===== src/rtl/muldiv.sv =====
// Iterative RV32M multiply/divide unit for the EX stage, one funct3 op at a time.
// Latency: 34 cycles from start to EX/MEM capture (32 BUSY iterations + DONE + HOLD), plus one per Block cycle.
// Backpressure: ctrl Block freezes BUSY and HOLD, Bubble flushes to IDLE; ex_block_flag_o stalls the pipeline.
//
// Ports:
//   clk, rst                 rising-edge clock, synchronous active-high reset
//   ctrl_signal_muldiv_i     controller command (Default / Block / Bubble / Branch)
//   muldiv_valid_i           ID/EX holds an M-extension op
//   muldiv_op_i              funct3 (MUL, MULH, MULHSU, MULHU, DIV, DIVU, REM, REMU)
//   muldiv_src1_i/_src2_i    rs1 / rs2 values
//   muldiv_result_o          result, valid in DONE and HOLD, held until the next op finishes
//   ex_block_flag_o          combinational stall request (IDLE with valid, or BUSY)
//   muldiv_ready_o           one-cycle completion pulse (DONE)
module muldiv #(
    parameter int XLEN = 32
) (
    input  logic            clk,
    input  logic            rst,
    input  logic [1:0]      ctrl_signal_muldiv_i,
    input  logic            muldiv_valid_i,
    input  logic [2:0]      muldiv_op_i,
    input  logic [XLEN-1:0] muldiv_src1_i,
    input  logic [XLEN-1:0] muldiv_src2_i,
    output logic [XLEN-1:0] muldiv_result_o,
    output logic            ex_block_flag_o,
    output logic            muldiv_ready_o
);

    localparam int DW = 2 * XLEN;

    // Controller command encoding, shared with the pipeline controller.
    localparam logic [1:0] CTRL_STATE_DEFAULT = 2'd0;
    localparam logic [1:0] CTRL_STATE_BLOCK   = 2'd1;
    localparam logic [1:0] CTRL_STATE_BUBBLE  = 2'd2;
    localparam logic [1:0] CTRL_STATE_BRANCH  = 2'd3;

    localparam logic [1:0] S_IDLE = 2'd0;
    localparam logic [1:0] S_BUSY = 2'd1;
    localparam logic [1:0] S_DONE = 2'd2;
    localparam logic [1:0] S_HOLD = 2'd3;

    localparam logic [2:0] OP_MUL    = 3'd0;
    localparam logic [2:0] OP_MULH   = 3'd1;
    localparam logic [2:0] OP_MULHSU = 3'd2;
    localparam logic [2:0] OP_MULHU  = 3'd3;
    localparam logic [2:0] OP_DIV    = 3'd4;
    localparam logic [2:0] OP_DIVU   = 3'd5;
    localparam logic [2:0] OP_REM    = 3'd6;
    localparam logic [2:0] OP_REMU   = 3'd7;

    localparam logic [4:0]      LAST_ITER = 5'(XLEN - 1);
    localparam logic [XLEN-1:0] MIN_NEG   = {1'b1, {(XLEN-1){1'b0}}};
    localparam logic [XLEN-1:0] ONE       = {{(XLEN-1){1'b0}}, 1'b1};

    // ------------------------------------------------------------------
    // State
    // ------------------------------------------------------------------
    logic [1:0]      state_q,  state_d;
    logic [4:0]      cnt_q,    cnt_d;
    logic [2:0]      op_q,     op_d;
    logic [DW-1:0]   acc_q,    acc_d;     // product, or remainder in the upper half
    logic [XLEN-1:0] a_q,      a_d;       // multiplier magnitude / dividend->quotient
    logic [XLEN-1:0] b_q,      b_d;       // multiplicand / divisor magnitude
    logic [XLEN-1:0] src1_q,   src1_d;    // raw rs1 for REM-by-zero and overflow detect
    logic            s1neg_q,  s1neg_d;
    logic            s2neg_q,  s2neg_d;
    logic [XLEN-1:0] result_q, result_d;

    // ------------------------------------------------------------------
    // Command decode
    // ------------------------------------------------------------------
    logic ctrl_block;
    logic ctrl_bubble;
    logic ctrl_run;

    assign ctrl_block  = (ctrl_signal_muldiv_i == CTRL_STATE_BLOCK);
    assign ctrl_bubble = (ctrl_signal_muldiv_i == CTRL_STATE_BUBBLE);
    // Branch carries no meaning for this unit and runs like Default.
    assign ctrl_run    = (ctrl_signal_muldiv_i == CTRL_STATE_DEFAULT) ||
                         (ctrl_signal_muldiv_i == CTRL_STATE_BRANCH);

    // ------------------------------------------------------------------
    // Operand preparation at start: signedness per operand and magnitudes
    // ------------------------------------------------------------------
    logic            sgn1_in;
    logic            sgn2_in;
    logic            neg1_in;
    logic            neg2_in;
    logic [XLEN-1:0] mag1_in;
    logic [XLEN-1:0] mag2_in;

    assign sgn1_in = (muldiv_op_i == OP_MULH) || (muldiv_op_i == OP_MULHSU) ||
                     (muldiv_op_i == OP_DIV)  || (muldiv_op_i == OP_REM);
    assign sgn2_in = (muldiv_op_i == OP_MULH) || (muldiv_op_i == OP_DIV) ||
                     (muldiv_op_i == OP_REM);
    assign neg1_in = sgn1_in && muldiv_src1_i[XLEN-1];
    assign neg2_in = sgn2_in && muldiv_src2_i[XLEN-1];
    assign mag1_in = neg1_in ? ({XLEN{1'b0}} - muldiv_src1_i) : muldiv_src1_i;
    assign mag2_in = neg2_in ? ({XLEN{1'b0}} - muldiv_src2_i) : muldiv_src2_i;

    // ------------------------------------------------------------------
    // One iteration of shift-add multiply
    // The accumulator shifts right while partial sums enter at the top, so
    // after XLEN steps it holds the full product without a wide shifter.
    // ------------------------------------------------------------------
    logic [XLEN-1:0] mul_addend;
    logic [XLEN:0]   mul_sum;
    logic [DW-1:0]   mul_acc_nx;
    logic [XLEN-1:0] mul_a_nx;

    assign mul_addend = a_q[0] ? b_q : {XLEN{1'b0}};
    assign mul_sum    = {1'b0, acc_q[DW-1:XLEN]} + {1'b0, mul_addend};
    assign mul_acc_nx = {mul_sum, acc_q[XLEN-1:1]};
    assign mul_a_nx   = {1'b0, a_q[XLEN-1:1]};

    // ------------------------------------------------------------------
    // One iteration of restoring divide
    // The partial remainder is always below the divisor, so it fits in XLEN
    // bits; only the shifted-in value needs the extra bit for the compare.
    // ------------------------------------------------------------------
    logic [XLEN:0]   rem_sh;
    logic            div_ge;
    logic [XLEN-1:0] div_rem_nx;
    logic [DW-1:0]   div_acc_nx;
    logic [XLEN-1:0] div_a_nx;

    assign rem_sh     = {acc_q[DW-1:XLEN], a_q[XLEN-1]};
    assign div_ge     = (rem_sh >= {1'b0, b_q});
    // When the subtraction is taken the true difference is < divisor, so the
    // low XLEN bits of the difference are exact.
    assign div_rem_nx = div_ge ? (rem_sh[XLEN-1:0] - b_q) : rem_sh[XLEN-1:0];
    assign div_acc_nx = {div_rem_nx, acc_q[XLEN-1:0]};
    assign div_a_nx   = {a_q[XLEN-2:0], div_ge};

    logic [DW-1:0]   iter_acc;
    logic [XLEN-1:0] iter_a;

    assign iter_acc = op_q[2] ? div_acc_nx : mul_acc_nx;
    assign iter_a   = op_q[2] ? div_a_nx   : mul_a_nx;

    // ------------------------------------------------------------------
    // Result selection from the final iteration's values
    // ------------------------------------------------------------------
    logic            res_neg;
    logic [DW-1:0]   prod_s;
    logic [XLEN-1:0] quo_s;
    logic [XLEN-1:0] rem_u;
    logic [XLEN-1:0] rem_s;
    logic            div_zero;
    logic            div_ovf;
    logic [XLEN-1:0] fin_result;

    assign res_neg  = s1neg_q ^ s2neg_q;
    assign prod_s   = res_neg ? ({DW{1'b0}} - iter_acc) : iter_acc;
    assign quo_s    = res_neg ? ({XLEN{1'b0}} - iter_a) : iter_a;
    assign rem_u    = iter_acc[DW-1:XLEN];
    assign rem_s    = s1neg_q ? ({XLEN{1'b0}} - rem_u) : rem_u;
    assign div_zero = (b_q == {XLEN{1'b0}});
    // Both sign flags are only set for signed ops; divisor magnitude 1 with a
    // negative sign means rs2 = -1.
    assign div_ovf  = s1neg_q && s2neg_q && (src1_q == MIN_NEG) && (b_q == ONE);

    always_comb begin
        fin_result = {XLEN{1'b0}};
        case (op_q)
            OP_MUL:    fin_result = prod_s[XLEN-1:0];
            OP_MULH,
            OP_MULHSU,
            OP_MULHU:  fin_result = prod_s[DW-1:XLEN];
            OP_DIV:    fin_result = div_zero ? {XLEN{1'b1}} : (div_ovf ? MIN_NEG : quo_s);
            OP_DIVU:   fin_result = div_zero ? {XLEN{1'b1}} : iter_a;
            OP_REM:    fin_result = div_zero ? src1_q : (div_ovf ? {XLEN{1'b0}} : rem_s);
            OP_REMU:   fin_result = div_zero ? src1_q : rem_u;
            default:   fin_result = {XLEN{1'b0}};
        endcase
    end

    // ------------------------------------------------------------------
    // Sequencer
    // ------------------------------------------------------------------
    always_comb begin
        state_d  = state_q;
        cnt_d    = cnt_q;
        op_d     = op_q;
        acc_d    = acc_q;
        a_d      = a_q;
        b_d      = b_q;
        src1_d   = src1_q;
        s1neg_d  = s1neg_q;
        s2neg_d  = s2neg_q;
        result_d = result_q;

        if (ctrl_bubble) begin
            // Flush wins everywhere: abandon the op, keep the last result.
            state_d = S_IDLE;
        end else begin
            case (state_q)
                S_IDLE: begin
                    if (muldiv_valid_i && ctrl_run) begin
                        state_d = S_BUSY;
                        cnt_d   = 5'd0;
                        op_d    = muldiv_op_i;
                        acc_d   = {DW{1'b0}};
                        a_d     = mag1_in;
                        b_d     = mag2_in;
                        src1_d  = muldiv_src1_i;
                        s1neg_d = neg1_in;
                        s2neg_d = neg2_in;
                    end
                end
                S_BUSY: begin
                    if (!ctrl_block) begin
                        acc_d = iter_acc;
                        a_d   = iter_a;
                        cnt_d = cnt_q + 5'd1;
                        if (cnt_q == LAST_ITER) begin
                            state_d  = S_DONE;
                            result_d = fin_result;
                        end
                    end
                end
                S_DONE: begin
                    state_d = S_HOLD;
                end
                S_HOLD: begin
                    // Leaving only to IDLE keeps the still-present instruction
                    // from being restarted in this cycle.
                    if (!ctrl_block) begin
                        state_d = S_IDLE;
                    end
                end
                default: begin
                    state_d = S_IDLE;
                end
            endcase
        end
    end

    always_ff @(posedge clk) begin
        if (rst) begin
            state_q  <= S_IDLE;
            cnt_q    <= 5'd0;
            op_q     <= 3'd0;
            acc_q    <= {DW{1'b0}};
            a_q      <= {XLEN{1'b0}};
            b_q      <= {XLEN{1'b0}};
            src1_q   <= {XLEN{1'b0}};
            s1neg_q  <= 1'b0;
            s2neg_q  <= 1'b0;
            result_q <= {XLEN{1'b0}};
        end else begin
            state_q  <= state_d;
            cnt_q    <= cnt_d;
            op_q     <= op_d;
            acc_q    <= acc_d;
            a_q      <= a_d;
            b_q      <= b_d;
            src1_q   <= src1_d;
            s1neg_q  <= s1neg_d;
            s2neg_q  <= s2neg_d;
            result_q <= result_d;
        end
    end

    // ------------------------------------------------------------------
    // Outputs
    // ------------------------------------------------------------------
    assign ex_block_flag_o = ((state_q == S_IDLE) && muldiv_valid_i) || (state_q == S_BUSY);
    assign muldiv_ready_o  = (state_q == S_DONE);
    assign muldiv_result_o = result_q;

endmodule


===== config.mk =====
export PLATFORM = asap7
export DESIGN_NAME = muldiv
export DESIGN_NICKNAME = d
export VERILOG_FILES = /design/src/rtl/muldiv.sv
export SDC_FILE = /design/constraint.sdc
export NUM_CORES = 1
export LEC_CHECK = 0
export BUFFER_PORTS_ARGS = -buffer_cell BUFx2_ASAP7_75t_R
export CAP_MARGIN = 20
export CORE_MARGIN = 1
export CORE_UTILIZATION = 61
export CORNER = BC
export CTS_CLUSTER_DIAMETER = 40
export DETAILED_ROUTE_END_ITERATION = 8
export HOLD_SLACK_MARGIN = 12.0
export PLACE_DENSITY = 0.85
export RECOVER_POWER = 50
export SLEW_MARGIN = 5
export SYNTH_ARGS = -nofsm -noshare
export SYNTH_HDL_FRONTEND = slang
export SYNTH_SLANG_ARGS = --single-unit

===== constraint.sdc =====
# times in ps, capacitances in fF
create_clock -name clk -period 795 [get_ports clk]
set_clock_uncertainty 20 [all_clocks]
set_input_delay 159 -clock clk [delete_from_list [all_inputs] [get_ports clk]]
set_output_delay 159 -clock clk [all_outputs]
set_load 5 [all_outputs]

===== asap7_excerpts/config.mk =====
# Some lines of asap7/config.mk
# The design's config.mk overrides what is set with ?=.
export DONT_USE_CELLS          = *x1p*_ASAP7* *xp*_ASAP7*
export DONT_USE_CELLS          += SDF* ICG*
export PLACE_DENSITY ?= 0.60
export MIN_ROUTING_LAYER       ?= M2
export MIN_CLK_ROUTING_LAYER   ?= M4
export MAX_ROUTING_LAYER       ?= M7

===== asap7_excerpts/tech.lef =====
# Some lines of asap7/lef/asap7_tech_1x_201209.lef
LAYER M1
  TYPE ROUTING ;
  DIRECTION VERTICAL ;
  PITCH 0.036 ;
  WIDTH 0.018 ;
END M1
LAYER M2
  TYPE ROUTING ;
  DIRECTION HORIZONTAL ;
  WIDTH 0.018 ;
  PITCH 0.045 0.036 ;
END M2
LAYER M3
  TYPE ROUTING ;
  DIRECTION VERTICAL ;
  PITCH 0.036 ;
  WIDTH 0.018 ;
END M3
LAYER M4
  TYPE ROUTING ;
  DIRECTION HORIZONTAL ;
  PITCH 0.048 ;
  WIDTH 0.024 ;
END M4
LAYER M5
  TYPE ROUTING ;
  DIRECTION VERTICAL ;
  PITCH 0.048 ;
  WIDTH 0.024 ;
END M5
LAYER M6
  TYPE ROUTING ;
  DIRECTION HORIZONTAL ;
  PITCH 0.064 ;
  WIDTH 0.032 ;
END M6
LAYER M7
  TYPE ROUTING ;
  DIRECTION VERTICAL ;
  PITCH 0.064 ;
  WIDTH 0.032 ;
  TYPE ROUTING ;
  DIRECTION VERTICAL ;
END M7
# Some lines of asap7/lef/asap7sc7p5t_28_R_1x_220121a.lef
SITE asap7sc7p5t
  CLASS CORE ;
  SIZE 0.054 BY 0.270 ;
END asap7sc7p5t

===== asap7_excerpts/setRC.tcl =====
# Some lines of asap7/setRC.tcl
# Resistance in kohm and capacitance in fF, per um of wire. Final timing uses extracted values instead.
set_layer_rc -layer M2 -resistance 4.62311E-02 -capacitance 1.84542E-01
set_layer_rc -layer M3 -resistance 3.63251E-02 -capacitance 1.53955E-01
set_layer_rc -layer M4 -resistance 2.03083E-02 -capacitance 1.89434E-01
set_layer_rc -layer M5 -resistance 1.93005E-02 -capacitance 1.71593E-01
set_layer_rc -layer M6 -resistance 1.18619E-02 -capacitance 1.76146E-01
set_layer_rc -layer M7 -resistance 1.25311E-02 -capacitance 1.47030E-01
set_wire_rc -signal -resistance 3.23151E-02 -capacitance 1.73323E-01
set_wire_rc -clock -resistance 5.13971E-02 -capacitance 1.44549E-01

===== asap7_excerpts/cells.lib =====
/* An excerpt, not the whole library; the values are those that the flow read. It holds, for a
   selection of cell families, the type with the most total area after synthesis. It also covers
   part of the worst setup path after layout. Delay tables are given for some arcs of that path.
   Where several tables fit an arc's edges, the slowest sets its delay; tables that set no delay on
   this path are left out. Units and nominal conditions, the same in each file, are given once.
   Everything else is left out. */
/* asap7/lib/NLDM/asap7sc7p5t_AO_RVT_FF_nldm_211120.lib.gz */
library (asap7sc7p5t_AO_RVT_FF_nldm_211120) {
  delay_model : table_lookup;
  capacitive_load_unit (1,ff);
  leakage_power_unit : "1pW";
  time_unit : "1ps";
  voltage_unit : "1V";
  nom_temperature : 0;
  nom_voltage : 0.77;
  operating_conditions (PVT_0P77V_0C) {
    process : 1;
    temperature : 0;
    voltage : 0.77;
  }
  lu_table_template (delay_template_7x7_x1) {
    variable_1 : input_net_transition;
    variable_2 : total_output_net_capacitance;
  }
  cell (AO21x1_ASAP7_75t_R) {
    area : 0.08748;
    leakage_power () {
      value : 82.0151;
    }
    pin (Y) {
      direction : output;
      function : "(A1 * A2) + (B)";
    }
    pin (A1) {
      direction : input;
      capacitance : 0.620008;
    }
    pin (A2) {
      direction : input;
      capacitance : 0.634173;
    }
    pin (B) {
      direction : input;
      capacitance : 0.634463;
    }
  }
  cell (AO22x1_ASAP7_75t_R) {
    area : 0.13122;
    pin (Y) {
      direction : output;
      function : "(A1 * A2) + (B1 * B2)";
      timing () {
        related_pin : "A2";
        timing_sense : positive_unate;
        timing_type : combinational;
        when : "(A1 * !B1 * B2)";
        cell_rise (delay_template_7x7_x1) {
          index_1 ("5, 10, 20, 40, 80, 160, 320");
          index_2 ("0.72, 1.44, 2.88, 5.76, 11.52, 23.04, 46.08");
          values ( \
            "15.9945, 18.5203, 22.8805, 30.7936, 46.0445, 76.2767, 136.627", \
            "17.4153, 19.9347, 24.2837, 32.2121, 47.4652, 77.7014, 138.053", \
            "20.2488, 22.7643, 27.1161, 35.0427, 50.3062, 80.55, 140.906", \
            "24.3735, 26.9455, 31.3726, 39.378, 54.6743, 84.9205, 145.281", \
            "29.8458, 32.4776, 36.9312, 44.9757, 60.3464, 90.6576, 151.028", \
            "36.8369, 39.7006, 44.314, 52.3935, 67.7178, 98.0739, 158.618", \
            "45.7239, 48.9843, 53.947, 62.2484, 77.5828, 107.945, 168.497" \
          );
        }
      }
    }
    pin (A1) {
      direction : input;
      capacitance : 0.415121;
    }
    pin (A2) {
      direction : input;
      capacitance : 0.451093;
    }
    pin (B1) {
      direction : input;
      capacitance : 0.439486;
    }
    pin (B2) {
      direction : input;
      capacitance : 0.466129;
    }
  }
}
/* asap7/lib/NLDM/asap7sc7p5t_OA_RVT_FF_nldm_211120.lib.gz */
library (asap7sc7p5t_OA_RVT_FF_nldm_211120) {
  lu_table_template (delay_template_7x7_x1) {
    variable_1 : input_net_transition;
    variable_2 : total_output_net_capacitance;
  }
  cell (OA211x2_ASAP7_75t_R) {
    area : 0.11664;
    pin (Y) {
      direction : output;
      function : "(A1 * B * C) + (A2 * B * C)";
      timing () {
        related_pin : "C";
        timing_sense : positive_unate;
        timing_type : combinational;
        when : "(A1 * A2 * B)";
        cell_fall (delay_template_7x7_x1) {
          index_1 ("5, 10, 20, 40, 80, 160, 320");
          index_2 ("1.44, 2.88, 5.76, 11.52, 23.04, 46.08, 92.16");
          values ( \
            "27.1437, 30.0481, 34.6625, 42.3958, 56.3538, 83.3534, 137.074", \
            "28.6706, 31.5883, 36.2155, 43.9349, 57.895, 84.929, 138.605", \
            "31.9513, 34.8739, 39.486, 47.2416, 61.2327, 88.2592, 141.959", \
            "39.046, 41.9706, 46.5695, 54.2892, 68.2576, 95.2904, 148.977", \
            "51.105, 54.2167, 59.0118, 66.8086, 80.8461, 107.709, 161.442", \
            "68.6112, 72.0345, 77.2663, 85.5249, 99.8177, 126.838, 180.398", \
            "94.7547, 98.6063, 104.514, 113.382, 128.08, 155.176, 208.584" \
          );
        }
      }
    }
    pin (A1) {
      direction : input;
      capacitance : 0.541166;
    }
    pin (A2) {
      direction : input;
      capacitance : 0.570419;
    }
    pin (B) {
      direction : input;
      capacitance : 0.437017;
    }
    pin (C) {
      direction : input;
      capacitance : 0.447261;
    }
  }
}
/* asap7/lib/NLDM/asap7sc7p5t_SIMPLE_RVT_FF_nldm_211120.lib.gz */
library (asap7sc7p5t_SIMPLE_RVT_FF_nldm_250407) {
  lu_table_template (delay_template_7x7) {
    variable_1 : input_net_transition;
    variable_2 : total_output_net_capacitance;
  }
  cell (AND2x2_ASAP7_75t_R) {
    area : 0.08748;
    cell_leakage_power : 91.3895;
    leakage_power () {
      value : 91.3895;
    }
    pin (Y) {
      direction : output;
      function : "(A * B)";
    }
    pin (A) {
      direction : input;
      capacitance : 0.565527;
    }
    pin (B) {
      direction : input;
      capacitance : 0.577011;
    }
  }
  cell (AND3x1_ASAP7_75t_R) {
    area : 0.08748;
    pin (Y) {
      direction : output;
      function : "(A * B * C)";
      timing () {
        related_pin : "C";
        timing_sense : positive_unate;
        timing_type : combinational;
        cell_rise (delay_template_7x7) {
          index_1 ("5, 10, 20, 40, 80, 160, 320");
          index_2 ("0.72, 1.44, 2.88, 5.76, 11.52, 23.04, 46.08");
          values ( \
            "17.1344, 19.7394, 24.1915, 32.1907, 47.435, 77.6336, 137.918", \
            "17.804, 20.4043, 24.8589, 32.8505, 48.1122, 78.3154, 138.603", \
            "19.0026, 21.6116, 26.0782, 34.0846, 49.3432, 79.5548, 139.834", \
            "20.7297, 23.4116, 27.9541, 36.0842, 51.4143, 81.6178, 141.896", \
            "23.4045, 26.1564, 30.7353, 38.9204, 54.353, 84.6764, 144.965", \
            "27.0181, 29.9648, 34.7576, 43.1155, 58.604, 88.9535, 149.403", \
            "31.4445, 34.7351, 39.9432, 48.6956, 64.5387, 95.1238, 155.654" \
          );
        }
      }
    }
    pin (A) {
      direction : input;
      capacitance : 0.653322;
    }
    pin (B) {
      direction : input;
      capacitance : 0.612447;
    }
    pin (C) {
      direction : input;
      capacitance : 0.645417;
    }
  }
  cell (XNOR2x2_ASAP7_75t_R) {
    area : 0.16038;
    cell_leakage_power : 154.365;
    leakage_power () {
      value : 154.365;
    }
    pin (Y) {
      direction : output;
      function : "(A * B) + (!A * !B)";
    }
    pin (A) {
      direction : input;
      capacitance : 1.08224;
    }
    pin (B) {
      direction : input;
      capacitance : 1.01434;
    }
  }
}
/* asap7/lib/NLDM/asap7sc7p5t_SEQ_RVT_FF_nldm_220123.lib */
library (asap7sc7p5t_SEQ_RVT_FF_nldm_220123) {
  cell (DFFHQNx1_ASAP7_75t_R) {
    area : 0.2916;
    leakage_power () {
      value : 150.698;
    }
    pin (QN) {
      direction : output;
      function : "IQN";
    }
    pin (CLK) {
      direction : input;
      capacitance : 0.52201;
    }
    pin (D) {
      direction : input;
      capacitance : 0.62135;
    }
    ff (IQN,IQNN) {
      clocked_on : "CLK";
      next_state : "!D";
    }
  }
}

== The excerpt's cells in the synthesized netlist ==
{| class="wikitable"
|+ Cells by type
! cell type !! count !! total area (µm²)
|-
| DFFHQNx1 || 204 || 59.486
|-
| XNOR2x2 || 212 || 34.001
|-
| AO21x1 || 282 || 24.669
|-
| AND2x2 || 264 || 23.095
|-
| OA211x2 || 190 || 22.162
|-
| AND3x1 || 146 || 12.772
|-
| AO22x1 || 44 || 5.774
|-
| types not in the excerpt (32) || 1604 || 164.025
|-
| all cells || 2946 || 345.983
|}

== Worst setup path after layout, arc by arc ==
Extracted parasitics: loads include the wires, and delays are computed at the effective capacitance, not at the whole load.

* Kind: flip-flop to flip-flop
* Launch clock arrival: 69.7 ps

{| class="wikitable"
|+ Arc by arc
! cell type !! timing arc !! edges !! wire delay to the input (ps) !! input slew (ps) !! fanout !! load capacitance (fF) !! arc delay (ps) !! arrival at the output (ps)
|-
| DFFHQNx2 || CLK to QN || rise to rise || 0.0 || 14.8 || 34 || 37.58 || 90.8 || 160.5
|-
| INVx1 || A to Y || rise to fall || 13.5 || 137.2 || 27 || 26.74 || 100.5 || 274.5
|-
| OA211x2 || C to Y || fall to fall || 2.4 || 163.9 || 2 || 1.87 || 70.2 || 347.2
|-
| AO211x2 || B to Y || fall to fall || 0.1 || 16.8 || 3 || 2.71 || 21.5 || 368.8
|-
| AND3x1 || B to Y || fall to fall || 0.5 || 11.9 || 3 || 3.57 || 19.9 || 389.2
|-
| OA211x2 || A1 to Y || fall to fall || 0.5 || 20.7 || 3 || 3.58 || 29.2 || 418.9
|-
| AO21x1 || A1 to Y || fall to fall || 0.8 || 17.4 || 3 || 3.37 || 24.9 || 444.6
|-
| AO21x1 || A1 to Y || fall to fall || 0.4 || 20.5 || 1 || 1.13 || 19.9 || 464.9
|-
| XNOR2x2 || A to Y || fall to rise || 0.1 || 9.4 || 1 || 0.62 || 20.4 || 485.4
|-
| AO22x1 || A2 to Y || rise to rise || 0.1 || 6.4 || 5 || 6.93 || 33.2 || 518.7
|-
| AND3x1 || B to Y || rise to rise || 2.1 || 48.8 || 7 || 5.52 || 37.7 || 558.4
|-
| AND3x1 || C to Y || rise to rise || 0.5 || 38.4 || 4 || 3.43 || 29.1 || 588.0
|-
| AND5x1 || D to Y || rise to rise || 0.6 || 25.8 || 4 || 4.02 || 40.6 || 629.2
|-
| AOI211x1 || A2 to Y || rise to fall || 0.5 || 32.5 || 1 || 0.65 || 18.4 || 648.0
|-
| OR5x1 || A to Y || fall to fall || 0.0 || 26.3 || 1 || 0.65 || 29.6 || 677.7
|-
| OA21x2 || A1 to Y || fall to fall || 0.0 || 10.8 || 1 || 0.67 || 16.9 || 694.6
|}

* Arrival: 694.6 ps
* Required time: 838.4 ps
* Setup slack: 143.8 ps

==> results by group <==
Cells and area
  – Fillcell total: 2897
  – Register Area: 59.5 um2
  – Multi-input logic area: 262 um2
  – ANT cells: 0
  – Net count, final: 2915
  – Area grow syn2layout: 0.805%
  – Fraction of layout cells with a size suffix above 1: 44.5%

GRT
  – First-pass GRT wire length: 14000 um
  – All-Layer GR Usage: 16.3%
  – Vias in the first global route: 25100
  – Largest net degree at the start of global routing: 120
  – Gr ovfl total: 0

Synth
  – Number of synthesized register bits: 204
  – Sequential share of the synthesized area: 17.2%
  – Post-Syn Nets: 3020
  – Top cells by area, synth: DFFHQNx1 17%, XNOR2x2 9.8%, AO21x1 7.1%
  – Largest area contributor in the netlist: DFFHQNx1
  – Post-Synthesis Cells: 2946
  – Synth warn: 1
  – Yosys cell types: 39
  – Mapped Area: 346 um2
  – Syn_area_per_cell: 0.117 um2
  – Area fraction of the dominant cell type after synthesis: 17.2%

Die
  – Initial Util: 62.0%
  – I/O pins: 106
  – Die Wd: 25.8 um
  – Core Region: 558 um2
  – # rows: 87
  – Die H: 25.8 um
  – Die area: 666 um2

Clocking
  – Clock Path Buffers: 3
  – CTS tree: built
  – Clock Root Buffer: BUFx8
  – Post-CTS Resized: 0
  – Later-pin clock latency in the skew report: 71 ps
  – CTS Sinks: 204
  – Inserted Clock Buffers: 14
  – Postcts setup bufs: 0
  – CTS clk-pin slew, worst paths: 15 ps
  – Clock H-tree levels: 1
  – Post-CTS Hold Buffers: 0

STA
  – Hold WS: 22.5 ps
  – F_max: 1540 MHz
  – Fin. max-slew vios: 0
  – Final Cycle Share: 81.9%
  – Final min period: 651 ps
  – Slew margin rel.: 13.5%
  – Final count of hold timing violations: 0
  – Setup TNS: 0 ps
  – Final setup viols: 0
  – RSZ-0062 raised after global routing: false
  – Worst-Margin Slew: 277 ps

Worst hold path
  – Type of the tightest min-delay check: reg -> reg
  – Hold path endpoint: a_q[2]
  – Hold Path Cell Cnt: 1
  – Worst Hold Launch: a_q[2]

Power
  – Gate power share: 49.2%
  – Switching part of the total power: 37.8%
  – Seq pwr share: 28.9%
  – NetSw: 0.616 mW
  – Max VDD drop: 1.91 mV
  – Int Power: 1.01 mW
  – P_leak: 252 nW
  – Pwr per Cell Area: 4670 nW/um2
  – Share of total power in the clock network: 21.9%

Setup path
  – Worst reg2reg path endpoint: muldiv_result_o[30]
  – R2r setup slk: 144 ps
  – Critical path, cell by cell: INVx1 > OA211x2 > AO211x2 > AND3x1 > OA211x2 > AO21x1 > AO21x1 > XNOR2x2 > AO22x1 > AND3x1 > AND3x1 > AND5x1 > AOI211x1 > OR5x1 > OA21x2
  – WP data required: 838 ps
  – Worst Path Max Fanout: 34
  – WP data arrival: 695 ps
  – Startpoint Class: register
  – Critical R2R Launch: a_q[0]
  – Crit-path max cell delay: 101 ps
  – Most frequent CP cell: AND3x1
  – Crit-path slowest cell: INVx1
  – R2r worst-path depth: 15
  – Critical path class: reg -> reg
  – Worst setup EP type: register

Placed design
  – Final HPWL DP: 7130 um
  – Placer Congestion: 0.679
  – # port buffers: 105

Detailed routing
  – Final ANT Viol Nets: 0
  – DRC errors left: 0
  – DRT Wirelength: 9530 um
  – DR pass1 iterations: 5
  – Vias per cell: 9.63
  – Wire length per cell: 3.15 um
  – DR iter-0 viols: 881
  – Vias: 29100

Run status
  – Status: finished, final reports clean

Flow run
  – MaxCap Viol Count: 0
## sequential cells by signal, indices dropped and copies added (netlist names)
name             cells
cnt_q                5
b_q                 32
state_q              2
s1neg_q              1
acc_q               64
src1_q              32
a_q                 32
s2neg_q              1
muldiv_result_o     32
op_q                 3
## cells in the mapped netlist
master / count
AOI221x1: 9
NOR3x1: 9
OAI21x1: 49
FAx1: 2
AO21x1: 282
XOR2x2: 85
MAJx2: 34
OA31x2: 10
OAI22x1: 61
OA22x2: 10
AO211x2: 10
AND4x1: 56
AOI21x1: 49
OR4x1: 24
OR3x1: 94
OR5x1: 6
NAND2x1: 168
INVx1: 149
AND3x1: 146
AND2x2: 264
BUFx3: 6
NAND3x1: 8
OA21x2: 161
BUFx2: 238
XNOR2x2: 212
AOI211x1: 36
INVx2: 3
BUFx4f: 3
AO32x1: 40
AO31x2: 17
AO221x1: 31
OA211x2: 190
DFFHQNx1: 204
OR2x2: 115
AO22x1: 44
OA222x2: 2
NOR2x1: 84
AND5x1: 27
AOI22x1: 8
## routing by layer
metal	vias up	wire [um]	track usage, %
M1	10300	-	-
M2	15400	3060	38.7
M3	3026	4290	30.9
M4	334	1840	7.07
M5	28	312	3.19
M6	2	23	0
M7	-	0	0
## worst max-delay path, delay by kind of cell, from the launching register on
family                 cells  cell delay [ps]
AO/OA/AOI/OAI              8              234
XOR/XNOR                   1               20
buffers and inverters      1              101
flip-flops                 1               91
AND/OR/NAND/NOR            5              157
## metrics by stage
step                      area [um2]  utilization (%)  power [mW]  worst slack [ps]  instances
final                            349             62.5        1.63               144       3023
after global routing             349             62.5        1.65               138       3023
after CTS                        349             62.5        1.61               165       3023
after detailed placement         343             61.4        1.26               139       2999
after global placement           343             61.4        1.25               143       2999
after floorplan                  346                -        1.17               180       2946
## power groups by stage
stage / registers, mW / clock network, mW / logic, mW
3_5_place_dp: 0.482 / 0 / 0.780
5_1_grt: 0.472 / 0.366 / 0.816
4_1_cts: 0.470 / 0.354 / 0.783
2_1_floorplan: 0.448 / 0 / 0.727
3_3_place_gp: 0.481 / 0 / 0.772
6_report: 0.471 / 0.356 / 0.802
## layout by cell type (no fill, tap or decap), drive strengths merged, types with 10 or more instances in the layout
cell / count
BUF: 146
MAJ: 34
AO211: 10
AOI21: 49
DFFHQN: 204
AOI211: 36
OR3: 94
OAI21: 49
AO31: 17
NOR2: 84
OA211: 190
OAI22: 61
OA22: 10
OA31: 10
XOR2: 85
AND3: 146
AO32: 40
AND4: 56
AO21: 282
AND2: 264
NAND2: 168
AO22: 44
INV: 153
OR4: 24
OR2: 115
OA21: 161
AO221: 31
AND5: 27
XNOR2: 212
## how the worst max path moves through the flow
stage,cells after the start,startpoint,end
floorplan,15,muldiv_src2_i[4],b_q[31]
global placement,16,muldiv_src2_i[3],b_q[31]
detailed placement,16,muldiv_src2_i[3],b_q[31]
CTS,15,a_q[0],muldiv_result_o[30]
global route,15,a_q[0],muldiv_result_o[30]
finish,15,a_q[0],muldiv_result_o[30]
## cell type report
type	count	area share, %
Multi-Input combinational cell	2343	75.0
Sequential cell	204	17.1
Timing Repair Buffer	126	2.71
Inverter	152	1.93
Clock buffer	20	1.48
Tap cell	174	1.45
Clock inverter	4	0.351
## kinds of logic (layout without fill, tap and decap cells)
group	after synthesis	count (layout)	share of synthesized area [%]
AOI/OAI and AO/OA	1009	1009	34.1
and+or+nand+nor	1001	1001	26.3
buffers and inverters	399	302	7.20
xor gates and xnor gates	297	297	13.8
DFF	204	204	17.2
adders and majority gates	36	36	1.41
(Power assumes the default switching activity.)
